--- src/rtl/multdiv_if.sv ---
// Handshake and data bundle for the multicycle multiply/divide unit.
// The control unit drives the master side; multdiv_unit is the slave.
interface multdiv_if #(
    parameter int WIDTH = 32
);
    logic             start;
    logic [1:0]       op;
    logic [WIDTH-1:0] a;
    logic [WIDTH-1:0] b;
    logic             hi_we;
    logic             lo_we;
    logic [WIDTH-1:0] wdata;
    logic [WIDTH-1:0] hi;
    logic [WIDTH-1:0] lo;
    logic             busy;
    logic             done;
    logic             div_zero;

    modport master (
        output start, op, a, b, hi_we, lo_we, wdata,
        input  hi, lo, busy, done, div_zero
    );

    modport slave (
        input  start, op, a, b, hi_we, lo_we, wdata,
        output hi, lo, busy, done, div_zero
    );
endinterface

--- src/rtl/multdiv_unit.sv ---
// Multicycle signed/unsigned multiply and restoring divide owning HI/LO.
// One result bit per cycle on magnitudes, sign fixed up in a final cycle.
module multdiv_unit #(
    parameter int WIDTH = 32
) (
    input  logic      clock,
    input  logic      reset,
    multdiv_if.slave  bus
);
    localparam int CW = $clog2(WIDTH) + 1;

    typedef enum logic [1:0] {IDLE, RUN, FIX} state_e;

    state_e             state_q, state_d;
    logic [1:0]         op_q, op_d;
    logic [2*WIDTH-1:0] acc_q, acc_d;
    logic [WIDTH-1:0]   opb_q, opb_d;
    logic               neg_q, neg_d;
    logic               rneg_q, rneg_d;
    logic               dz_q, dz_d;
    logic [CW-1:0]      cnt_q, cnt_d;
    logic [WIDTH-1:0]   hi_q, hi_d;
    logic [WIDTH-1:0]   lo_q, lo_d;
    logic               busy_q, busy_d;
    logic               done_q, done_d;
    logic               divz_q, divz_d;

    logic               in_sgn, a_neg, b_neg, in_div, in_dz;
    logic [WIDTH-1:0]   a_abs, b_abs;
    logic [WIDTH:0]     mul_sum, div_sh, div_diff;
    logic [2*WIDTH-1:0] mul_next, div_next, prod_fix;
    logic [WIDTH-1:0]   quo_fix, rem_fix;

    // Operand conditioning: magnitudes and sign bookkeeping at accept time
    always_comb begin
        in_sgn = ~bus.op[1];
        in_div = bus.op[0];
        a_neg  = in_sgn & bus.a[WIDTH-1];
        b_neg  = in_sgn & bus.b[WIDTH-1];
        a_abs  = a_neg ? -bus.a : bus.a;
        b_abs  = b_neg ? -bus.b : bus.b;
        in_dz  = in_div && (bus.b == '0);
    end

    // Per-cycle step: shift-add for multiply, restoring step for divide
    always_comb begin
        mul_sum  = {1'b0, acc_q[2*WIDTH-1:WIDTH]}
                 + (acc_q[0] ? {1'b0, opb_q} : '0);
        mul_next = {mul_sum, acc_q[WIDTH-1:1]};
        div_sh   = {acc_q[2*WIDTH-1:WIDTH], acc_q[WIDTH-1]};
        div_diff = div_sh - {1'b0, opb_q};
        div_next = div_diff[WIDTH]
                 ? {div_sh[WIDTH-1:0], acc_q[WIDTH-2:0], 1'b0}
                 : {div_diff[WIDTH-1:0], acc_q[WIDTH-2:0], 1'b1};
        prod_fix = neg_q ? -acc_q : acc_q;
        quo_fix  = neg_q ? -acc_q[WIDTH-1:0] : acc_q[WIDTH-1:0];
        rem_fix  = rneg_q ? -acc_q[2*WIDTH-1:WIDTH]
                          : acc_q[2*WIDTH-1:WIDTH];
    end

    always_ff @(posedge clock) begin
        if (reset) begin
            state_q <= IDLE;
            op_q    <= '0;
            acc_q   <= '0;
            opb_q   <= '0;
            neg_q   <= 1'b0;
            rneg_q  <= 1'b0;
            dz_q    <= 1'b0;
            cnt_q   <= '0;
            hi_q    <= '0;
            lo_q    <= '0;
            busy_q  <= 1'b0;
            done_q  <= 1'b0;
            divz_q  <= 1'b0;
        end else begin
            state_q <= state_d;
            op_q    <= op_d;
            acc_q   <= acc_d;
            opb_q   <= opb_d;
            neg_q   <= neg_d;
            rneg_q  <= rneg_d;
            dz_q    <= dz_d;
            cnt_q   <= cnt_d;
            hi_q    <= hi_d;
            lo_q    <= lo_d;
            busy_q  <= busy_d;
            done_q  <= done_d;
            divz_q  <= divz_d;
        end
    end

    always_comb begin
        state_d = state_q;
        unique case (state_q)
            IDLE:    if (bus.start) state_d = in_dz ? FIX : RUN;
            RUN:     if (cnt_q == CW'(WIDTH - 1)) state_d = FIX;
            FIX:     state_d = IDLE;
            default: state_d = IDLE;
        endcase
    end

    always_comb begin
        op_d   = op_q;
        acc_d  = acc_q;
        opb_d  = opb_q;
        neg_d  = neg_q;
        rneg_d = rneg_q;
        dz_d   = dz_q;
        cnt_d  = cnt_q;
        hi_d   = hi_q;
        lo_d   = lo_q;
        busy_d = busy_q;
        done_d = 1'b0;
        divz_d = divz_q;
        unique case (state_q)
            IDLE: begin
                if (bus.hi_we) hi_d = bus.wdata;
                if (bus.lo_we) lo_d = bus.wdata;
                if (bus.start) begin
                    op_d   = bus.op;
                    acc_d  = {{WIDTH{1'b0}}, in_div ? a_abs : b_abs};
                    opb_d  = in_div ? b_abs : a_abs;
                    neg_d  = a_neg ^ b_neg;
                    rneg_d = a_neg;
                    dz_d   = in_dz;
                    cnt_d  = '0;
                    busy_d = 1'b1;
                    divz_d = 1'b0;
                end
            end
            RUN: begin
                acc_d = op_q[0] ? div_next : mul_next;
                cnt_d = cnt_q + CW'(1);
            end
            FIX: begin
                done_d = 1'b1;
                busy_d = 1'b0;
                if (dz_q) begin
                    divz_d = 1'b1;
                end else if (op_q[0]) begin
                    hi_d = rem_fix;
                    lo_d = quo_fix;
                end else begin
                    {hi_d, lo_d} = prod_fix;
                end
            end
            default: ;
        endcase
    end

    assign bus.hi       = hi_q;
    assign bus.lo       = lo_q;
    assign bus.busy     = busy_q;
    assign bus.done     = done_q;
    assign bus.div_zero = divz_q;
endmodule
--- src/flat_wrapper.sv ---
// flat-port wrapper written by rule: the top's interface ports become plain ports
module multdiv_unit_flat 
#(
    parameter int WIDTH = 32
)
  (clock, reset, bus_start, bus_op, bus_a, bus_b, bus_hi_we, bus_lo_we, bus_wdata, bus_hi, bus_lo, bus_busy, bus_done, bus_div_zero);
  multdiv_if #(.WIDTH(WIDTH)) bus_i ();
  input  logic clock;
  input  logic reset;
  input wire logic [$bits(bus_i.start)-1:0] bus_start;
  input wire logic [$bits(bus_i.op)-1:0] bus_op;
  input wire logic [$bits(bus_i.a)-1:0] bus_a;
  input wire logic [$bits(bus_i.b)-1:0] bus_b;
  input wire logic [$bits(bus_i.hi_we)-1:0] bus_hi_we;
  input wire logic [$bits(bus_i.lo_we)-1:0] bus_lo_we;
  input wire logic [$bits(bus_i.wdata)-1:0] bus_wdata;
  output wire logic [$bits(bus_i.hi)-1:0] bus_hi;
  output wire logic [$bits(bus_i.lo)-1:0] bus_lo;
  output wire logic [$bits(bus_i.busy)-1:0] bus_busy;
  output wire logic [$bits(bus_i.done)-1:0] bus_done;
  output wire logic [$bits(bus_i.div_zero)-1:0] bus_div_zero;
  assign bus_i.start = bus_start;
  assign bus_i.op = bus_op;
  assign bus_i.a = bus_a;
  assign bus_i.b = bus_b;
  assign bus_i.hi_we = bus_hi_we;
  assign bus_i.lo_we = bus_lo_we;
  assign bus_i.wdata = bus_wdata;
  assign bus_hi = bus_i.hi;
  assign bus_lo = bus_i.lo;
  assign bus_busy = bus_i.busy;
  assign bus_done = bus_i.done;
  assign bus_div_zero = bus_i.div_zero;
  multdiv_unit #(.WIDTH(WIDTH)) u_core (.clock(clock), .reset(reset), .bus(bus_i));
endmodule
--- config.mk ---
export PLATFORM = asap7
export DESIGN_NAME = multdiv_unit_flat
export DESIGN_NICKNAME = d
export VERILOG_FILES = /design/src/rtl/multdiv_if.sv /design/src/rtl/multdiv_unit.sv /design/src/flat_wrapper.sv
export SDC_FILE = /design/constraint.sdc
export NUM_CORES = 1
export LEC_CHECK = 0
export ABC_AREA = 0
export BUFFER_PORTS_ARGS = -buffer_cell BUFx4_ASAP7_75t_R
export CAP_MARGIN = 15
export CORE_MARGIN = 1.5
export CORE_UTILIZATION = 42
export CORNER = BC
export DETAILED_ROUTE_END_ITERATION = 7
export GPL_TIMING_DRIVEN = 0
export SETUP_SLACK_MARGIN = 5.0
export SLEW_MARGIN = 20
export SYNTH_ARGS = -nofsm -noshare
export SYNTH_HDL_FRONTEND = slang
export SYNTH_SLANG_ARGS = --single-unit
--- constraint.sdc ---
# times in ps, capacitances in fF
create_clock -name clock -period 415 [get_ports clock]
set_input_delay 41.5 -clock clock [delete_from_list [all_inputs] [get_ports clock]]
set_output_delay 41.5 -clock clock [all_outputs]
set_load 2 [all_outputs]
==> metrics.md, run 1 <==
| Metric | Value |
|---|---|
| Outcome | `finished, final reports clean` |
| Clock power frac | `27.9%` |
| Critical path class | `flop to flop` |
| Gate power share | `45.6%` |
| Critical Path Source Type | `flop` |
| Sequential-to-total area share from yosys stat | `around a fifth` |
| Crit end category | `flop` |
| WP data required | `467 ps` |
| Hold Path Class | `input pin to flop` |
| Total Routing Usage GR | `a little over an eighth` |
| Yosys warns | `1` |
| Layout cell share with drive strength beyond 1 | `slightly above 50%` |
| Clk Latency, worst-skew pair | `~69 ps` |
| Initial drt markers | `between 700 and 800` |
| Via Count | `23779` |
| Num rows | `between 90 and 100` |
| Syn Area/Cell | `0.117 um2` |
| Largest net degree at the start of global routing | `23` |
| Final Max Tran Viols | `0` |
| Core Footprint | `625 um2` |
| CTS tree | `built` |
| Max Clock Freq | `2490 MHz` |
| Cell variety after synth | `39` |
| Max cap viols | `0` |
| Prevailing post-synth register cell | `DFFHQNx1` |
| Syn Std Cell Area | `267 um2` |
| Synthesis-stage register bit count | `175` |
| Leak | `219 nW` |
| Clock Skew | `between 10 and 15 ps` |
| Area grow syn2layout | `12.9%` |
| Root Buffer | `BUFx8` |
| Tightest Pin Transition | `73.8 ps` |
| Die width | `28.2 um` |
| Antenna Violating Nets Remaining | `0` |
| Detail-routed via count per cell | `8.73` |
| Routed WL | `9070 um` |
| Worst setup margin | `13.4 ps` |
| Internal power | `0.00184 W` |
| GP Congestion | `0.661` |
| Psw | `0.00108 W` |
| Remaining Overflow, GRT | `0` |
| Num CTS Buffers | `17` |
| Worst vdd ir | `roughly 0.0044 V` |
| Pre-CTS WS | `-53.1 ps` |
| Final Instance Area | `302 um2` |
| Die ar. | `around 800 um2` |
| Port-buffer cells | `168` |
| N_diodes | `0` |
| Final Hold Viols | `0` |
| Worst slew margin | `76.9%` |
| Placed Instance Area | `between 200 and 300 um2` |
| Sw Ratio | `37.0%` |
| Vias in the first global route | `approximately 20000` |
| WHS | `9.77 ps` |
| DRT Pass-1 Iters | `4` |
| Power Dens Cells | `9700 nW/um2` |
| First-pass GRT wire length | `12700 um` |
| Final Cycle Share | `96.8%` |
| Clock slew at reported path FFs | `13 ps` |
| DRC | `0` |
| Fin nets | `2585` |
| Async set or reset register ratio after synthesis | `0%` |
| Clock Sinks | `175` |
| Setup-failing EPs final | `0` |
| Placed Instances | `approximately 2700` |
| Longest Clk Path Bufs | `2` |
| Worst EP arrival | `454 ps` |
| Min Tclk post-route | `402 ps` |
| Cells after Synth | `2290` |
| Initial Util | `42.7%` |
| Chip height | `28.2 um` |
| Boundary pin count | `170` |
| H-tree Lvls | `4` |
| CP Max Fanout | `19` |
| Syn Nets | `2395` |
| Sequential power share | `a little over a quarter` |
| Non-filler cells, final | `2724` |
| DP Wirelength | `7440 um` |
| Wire per inst | `3.33 um` |
Yosys cell counts (34+ instances only):
library cell	instances	area, um2
OR2x2	61	5.34
XOR2x2	63	10.1
BUFx2	184	13.4
AO21x1	270	23.6
NOR2x1	99	8.66
OA211x2	187	21.8
NAND2x1	136	11.9
INVx1	172	7.52
AND4x1	38	3.88
OA21x2	115	11.7
DFFHQNx1	175	51.0
AO32x1	34	3.97
AOI211x1	37	6.47
XNOR2x2	209	33.5
AND3x1	69	6.04
AND2x2	172	15.0
OR3x1	80	7.00
metal layers:
layer	part of all wire, %	GRT usage (%)	vias to the layer above	routed length (um)
M5	3.0	3.06	6	270
M7	0.055	0.0701	-	5
M1	-	-	8426	-
M3	46	25.1	1998	4130
M4	13	4.83	198	1180
M6	0.033	0.0385	2	3
M2	38	31.4	13149	3480
sequential cells by signal, indices dropped and copies added, names as in the netlist:
signal,flops
u_core.bus.hi,32
u_core.rneg_q,1
u_core.neg_q,1
u_core.bus.div_zero,1
u_core.acc_q,64
u_core.bus.done,1
u_core.bus.lo,32
u_core.opb_q,32
u_core.state_q,2
u_core.bus.busy,1
u_core.dz_q,1
u_core.op_q,1
u_core.cnt_q,6
logic make-up after synthesis:
logic type                 share of synthesized area, %
AOI/OAI and AO/OA                                  31.9
and+or+nand+nor                                    23.2
buffers and inverters                              7.87
xor gates and xnor gates                           16.3
DFF                                                19.1
adders and majority gates                          1.63
through the flow:
stage	power [W]	util, %	setup TNS [ps]
after floorplan	0.00184	-	0
after global placement	0.00210	46.6	-371
after detailed placement	0.00211	46.6	-376
after CTS	0.00292	48.2	0
after global routing	0.00299	48.2	-0.482
final	0.00292	48.2	0
placed cells by master (no fill, tap or decap), types with 21 or more instances in the layout:
cell type	instances
AO21x1	270
XNOR2x2	209
OA211x2	187
BUFx2	180
DFFHQNx1	174
AND2x2	172
INVx1	168
BUFx4	168
NAND2x1	136
OA21x2	115
NOR2x1	99
OR3x1	80
AND3x1	69
XOR2x2	63
OR2x2	61
AND4x1	38
AOI211x1	37
AO32x1	34
MAJx2	30
AOI21x1	30
AO221x1	21
power by group through the flow:
stage | clock network, W | registers [W] | logic, W
detailed placement | 0 | 0.000793 | 0.00132
finish | 0.000816 | 0.000774 | 0.00133
global placement | 0 | 0.000793 | 0.00131
floorplan | 0 | 0.000784 | 0.00106
CTS | 0.000821 | 0.000774 | 0.00132
global route | 0.000844 | 0.000776 | 0.00137
cell type report:
cell class | instances | area [um2]
Sequential cell | 175 | 51.0
Clock buffer | 17 | 5.31
Inverter | 172 | 7.58
Clock inverter | 15 | 4.51
Tap cell | 231 | 6.74
Timing Repair Buffer | 172 | 17.5
Multi-Input combinational cell | 1758 | 195
Buffer | 184 | 13.8
Fill cell | 3231 | 323
repair_timing:
action / in CTS / in global routing
setup endpoints to repair: 13 / 9
setup buffers: 1 / 1
hold endpoints to repair: 2 / 0
resized for setup: 10 / 5
pin swaps: 0 / 1
hold buffers: 2 / 0
worst max-delay path: stages, from the launching register on:
cell and delay, ps:
DFFHQNx1 35, BUFx3 23, BUFx6f 20, BUFx6f 16, BUFx12f 21, OR2x2 20
FAx1 20, INVx1 17, AO21x1 18, OA33x2 26, AND3x1 17, OAI22x1 19
AO221x1 29, AND2x2 20, AO221x1 22, XNOR2x2 27, NAND2x1 7, AO32x1 19
final timing paths:
kind | from | endpoint | slack (ps) | cells past startpoint
max | u_core.acc_q[0]$_SDFFE_PP0P_ | u_core.acc_q[59]$_SDFFE_PP0P_ | 13 | 17
min | bus_wdata[4] | u_core.bus.hi[4]$_SDFFE_PP0P_ | 10 | 4
max reg2reg | u_core.acc_q[0]$_SDFFE_PP0P_ | u_core.acc_q[59]$_SDFFE_PP0P_ | 13 | 17
min reg2reg | u_core.bus.lo[14]$_SDFFE_PP0P_ | u_core.bus.lo[14]$_SDFFE_PP0P_ | 40 | 1
Power figures use the tool's default switching activity.
==> run 2, diff against run 1 <==
CORE_ASPECT_RATIO = 0.9   (was not set)
REMOVE_ABC_BUFFERS = 1   (was not set)
==> metrics.md, run 2 (same netlist as run 1, synthesis figures left out) <==
| Metric | Value |
|---|---|
| Longest Clk Path Bufs | `2 (unchanged)` |
| Outcome | `finished, final reports clean` |
| Core Footprint | `631 um2 (+0.99%)` |
| Slowest CP cell | `DFFHQNx3` |
| Clock slew at reported path FFs | `14 ps (about the same)` |
| Most frequent cell on the critical path | `AO221x1` |
| Die ar. | `797 um2 (about the same)` |
| Final Cycle Share | `98.7% (+1.9 points)` |
| DRT Pass-1 Iters | `6 (+2)` |
| H-tree Lvls | `4 (unchanged)` |
| Layout cell share with drive strength beyond 1 | `47.7% (-3.0 points)` |
| Num rows | `88 (-4.3%)` |
| Final Max Tran Viols | `0 (unchanged)` |
| Worst EP arrival | `468 ps (+14 ps)` |
| Die width | `29.6 um (+4.8%)` |
| Commonest non-fill, non-tap cell in the layout | `AO21x1` |
| Critical Path, Cell by Cell | `BUFx3, BUFx16f, BUFx16f, NOR2x1, XNOR2x2, AO32x1, AO21x2, OR2x2, AO221x1, AND2x2, AO221x1, AO21x1, AO221x1, AO32x1` |
| Total Routing Usage GR | `11.7% (-1.6 points)` |
| CP Buf/Inv Count | `3 (-2)` |
| Root Buffer | `BUFx8` |
| Crit path from | `u_core.acc_q[0]$_SDFFE_PP0P_` |
| Power Dens Cells | `9740 nW/um2 (+0.50%)` |
| Initial Util | `42.3% (-0.42 points)` |
| RSZ-0062 raised after global routing | `no` |
| Initial drt markers | `625 (-13%)` |
| Max cap viols | `0 (unchanged)` |
| Cell family with most CP delay | `compound AO/OA/AOI/OAI gates` |
| Min Tclk post-route | `410 ps (+8.05 ps)` |
| Worst slew margin | `27.0% (-50 points)` |
| Hold Path Class | `input pin to flop` |
| CP Max Fanout | `29 (+10)` |
| Wire per inst | `3.13 um (-6.0%)` |
| Fill cells | `3270 (+1.2%)` |
| Routed WL | `7990 um (-12%)` |
| Antenna Violating Nets Remaining | `0 (unchanged)` |
| Non-filler cells, final | `2552 (-6.3%)` |
| Max FFs per register | `64 (unchanged)` |
| Critical Path Source Type | `flop` |
| Boundary pin count | `170 (unchanged)` |
| Min-delay src | `bus_wdata[21]` |
| Worst r2r src | `u_core.acc_q[0]$_SDFFE_PP0P_` |
| Detail-routed via count per cell | `8.76 (+0.38%)` |
| Num CTS Buffers | `17 (unchanged)` |
| First-pass GRT wire length | `11500 um (-9.7%)` |
| Commonest cells after routing, fill and taps aside | `AO21x1, XNOR2x2, OA211x2` |
| Worst setup margin | `5.31 ps (-8.05 ps)` |
| Final setup TNS | `0 ps (unchanged)` |
| Fin nets | `2423 (-6.3%)` |
| Vias in the first global route | `18928 (-5.0%)` |
| Remaining Overflow, GRT | `0 (unchanged)` |
| Via Count | `22363 (-6.0%)` |
| Clk Latency, worst-skew pair | `66 ps (-3 ps)` |
| CTS tree | `built` |
| GP Congestion | `0.616 (-6.8%)` |
| Top reg by flops | `u_core.acc_q` |
| Leak | `213 nW (-2.8%)` |
| Pre-CTS WS | `-55.2 ps (-2.16 ps)` |
| Final Power | `0.00284 W (-2.7%)` |
| Tightest Pin Transition | `234 ps (+160 ps)` |
| DRC | `0 (unchanged)` |
| Max Clock Freq | `2440 MHz (-2.0%)` |
| CP max stage delay | `54 ps (+19 ps)` |
| Area grow syn2layout | `9.26%` |
| Clock Sinks | `175 (unchanged)` |
| Final Hold Viols | `0 (unchanged)` |
| Clock Skew | `8.34 ps (-2.83 ps)` |
| Port-buffer cells | `169 (+0.60%)` |
| WHS | `10.6 ps (+0.781 ps)` |
| Largest net degree at the start of global routing | `95 (+310%)` |
| Critical path class | `flop to flop` |
| Worst vdd ir | `0.00520 V (+18%)` |
| Placed Instances | `2507 (-6.8%)` |
| Crit end category | `flop` |
| DP Wirelength | `6010 um (-19%)` |
| Setup-failing EPs final | `0 (unchanged)` |
| Chip height | `26.9 um (-4.6%)` |
| N_diodes | `0 (unchanged)` |
| WP data required | `473 ps (+6 ps)` |
## run 2: cell types whose count changed in the layout (fill, tap and decap cells not counted), moves of 4 or more
cell | before | now
DFFHQNx2 | 1 | 5
BUFx16f | 16 | 24
BUFx2 | 180 | 2
DFFHQNx1 | 174 | 168
## run 2: cell type report
class	instances	area, um2	share of cell area, %
well taps	221	6.44	2.21
multi-input cells	1760	196	67.0
flip-flops and latches	175	51.2	17.5
inverters	172	7.58	2.60
clock inverters	15	3.85	1.32
clock buffers	17	5.31	1.82
repair buffers	192	22.0	7.54
## run 2: worst paths after layout
| kind | end | slack [ps] | depth (start not counted) |
|---|---|---|---|
| worst max-delay path | u_core.acc_q[63]$_SDFFE_PP0P_ | 5 | 14 |
| worst max register to register | u_core.acc_q[63]$_SDFFE_PP0P_ | 5 | 14 |
| worst min-delay path | u_core.bus.lo[21]$_SDFFE_PP0P_ | 11 | 3 |
| worst min register to register | u_core.bus.hi[14]$_SDFFE_PP0P_ | 41 | 1 |
## run 2: worst reg2reg max path, stage by stage, from the launching register on
cell	delay (ps)
DFFHQNx3	54
BUFx3	21
BUFx16f	18
BUFx16f	40
NOR2x1	35
XNOR2x2	29
AO32x1	29
AO21x2	26
OR2x2	18
AO221x1	27
AND2x2	23
AO221x1	26
AO21x1	19
AO221x1	21
AO32x1	21
## run 2: stage by stage
step	instance area [um2]	util, %
after floorplan	254	-
after global placement	277	43.9
after detailed placement	281	44.5
after CTS	291	46.1
after global routing	292	46.2
final	292	46.2
## run 2: routing by layer
layer  up-vias  wire length, um  track usage, %
M7           -                0               0
M6           0               14           0.203
M5           6              180            2.27
M4         164              831            2.87
M3        1529             3650            21.9
M2       12560             3320            29.6
M1        8104                -               -
## run 2: report_power, final
| part | total (W) | switching [W] | internal (W) |
|---|---|---|---|
| clock network | 0.000779 | 0.000367 | 0.000412 |
| logic | 0.00123 | 0.000544 | 0.000684 |
| registers | 0.000838 | 0.000112 | 0.000726 |
| total | 0.00284 | 0.00102 | 0.00182 |
## run 2: repair_timing
item / CTS / global route
resized for setup: 4 / 8
pin swaps: 0 / 1
hold endpoints to repair: 2 / 0
endpoints found under the setup margin: 67 / 29
hold buffers: 2 / 0
setup buffers: 7 / 0
gates cloned: 1 / 1
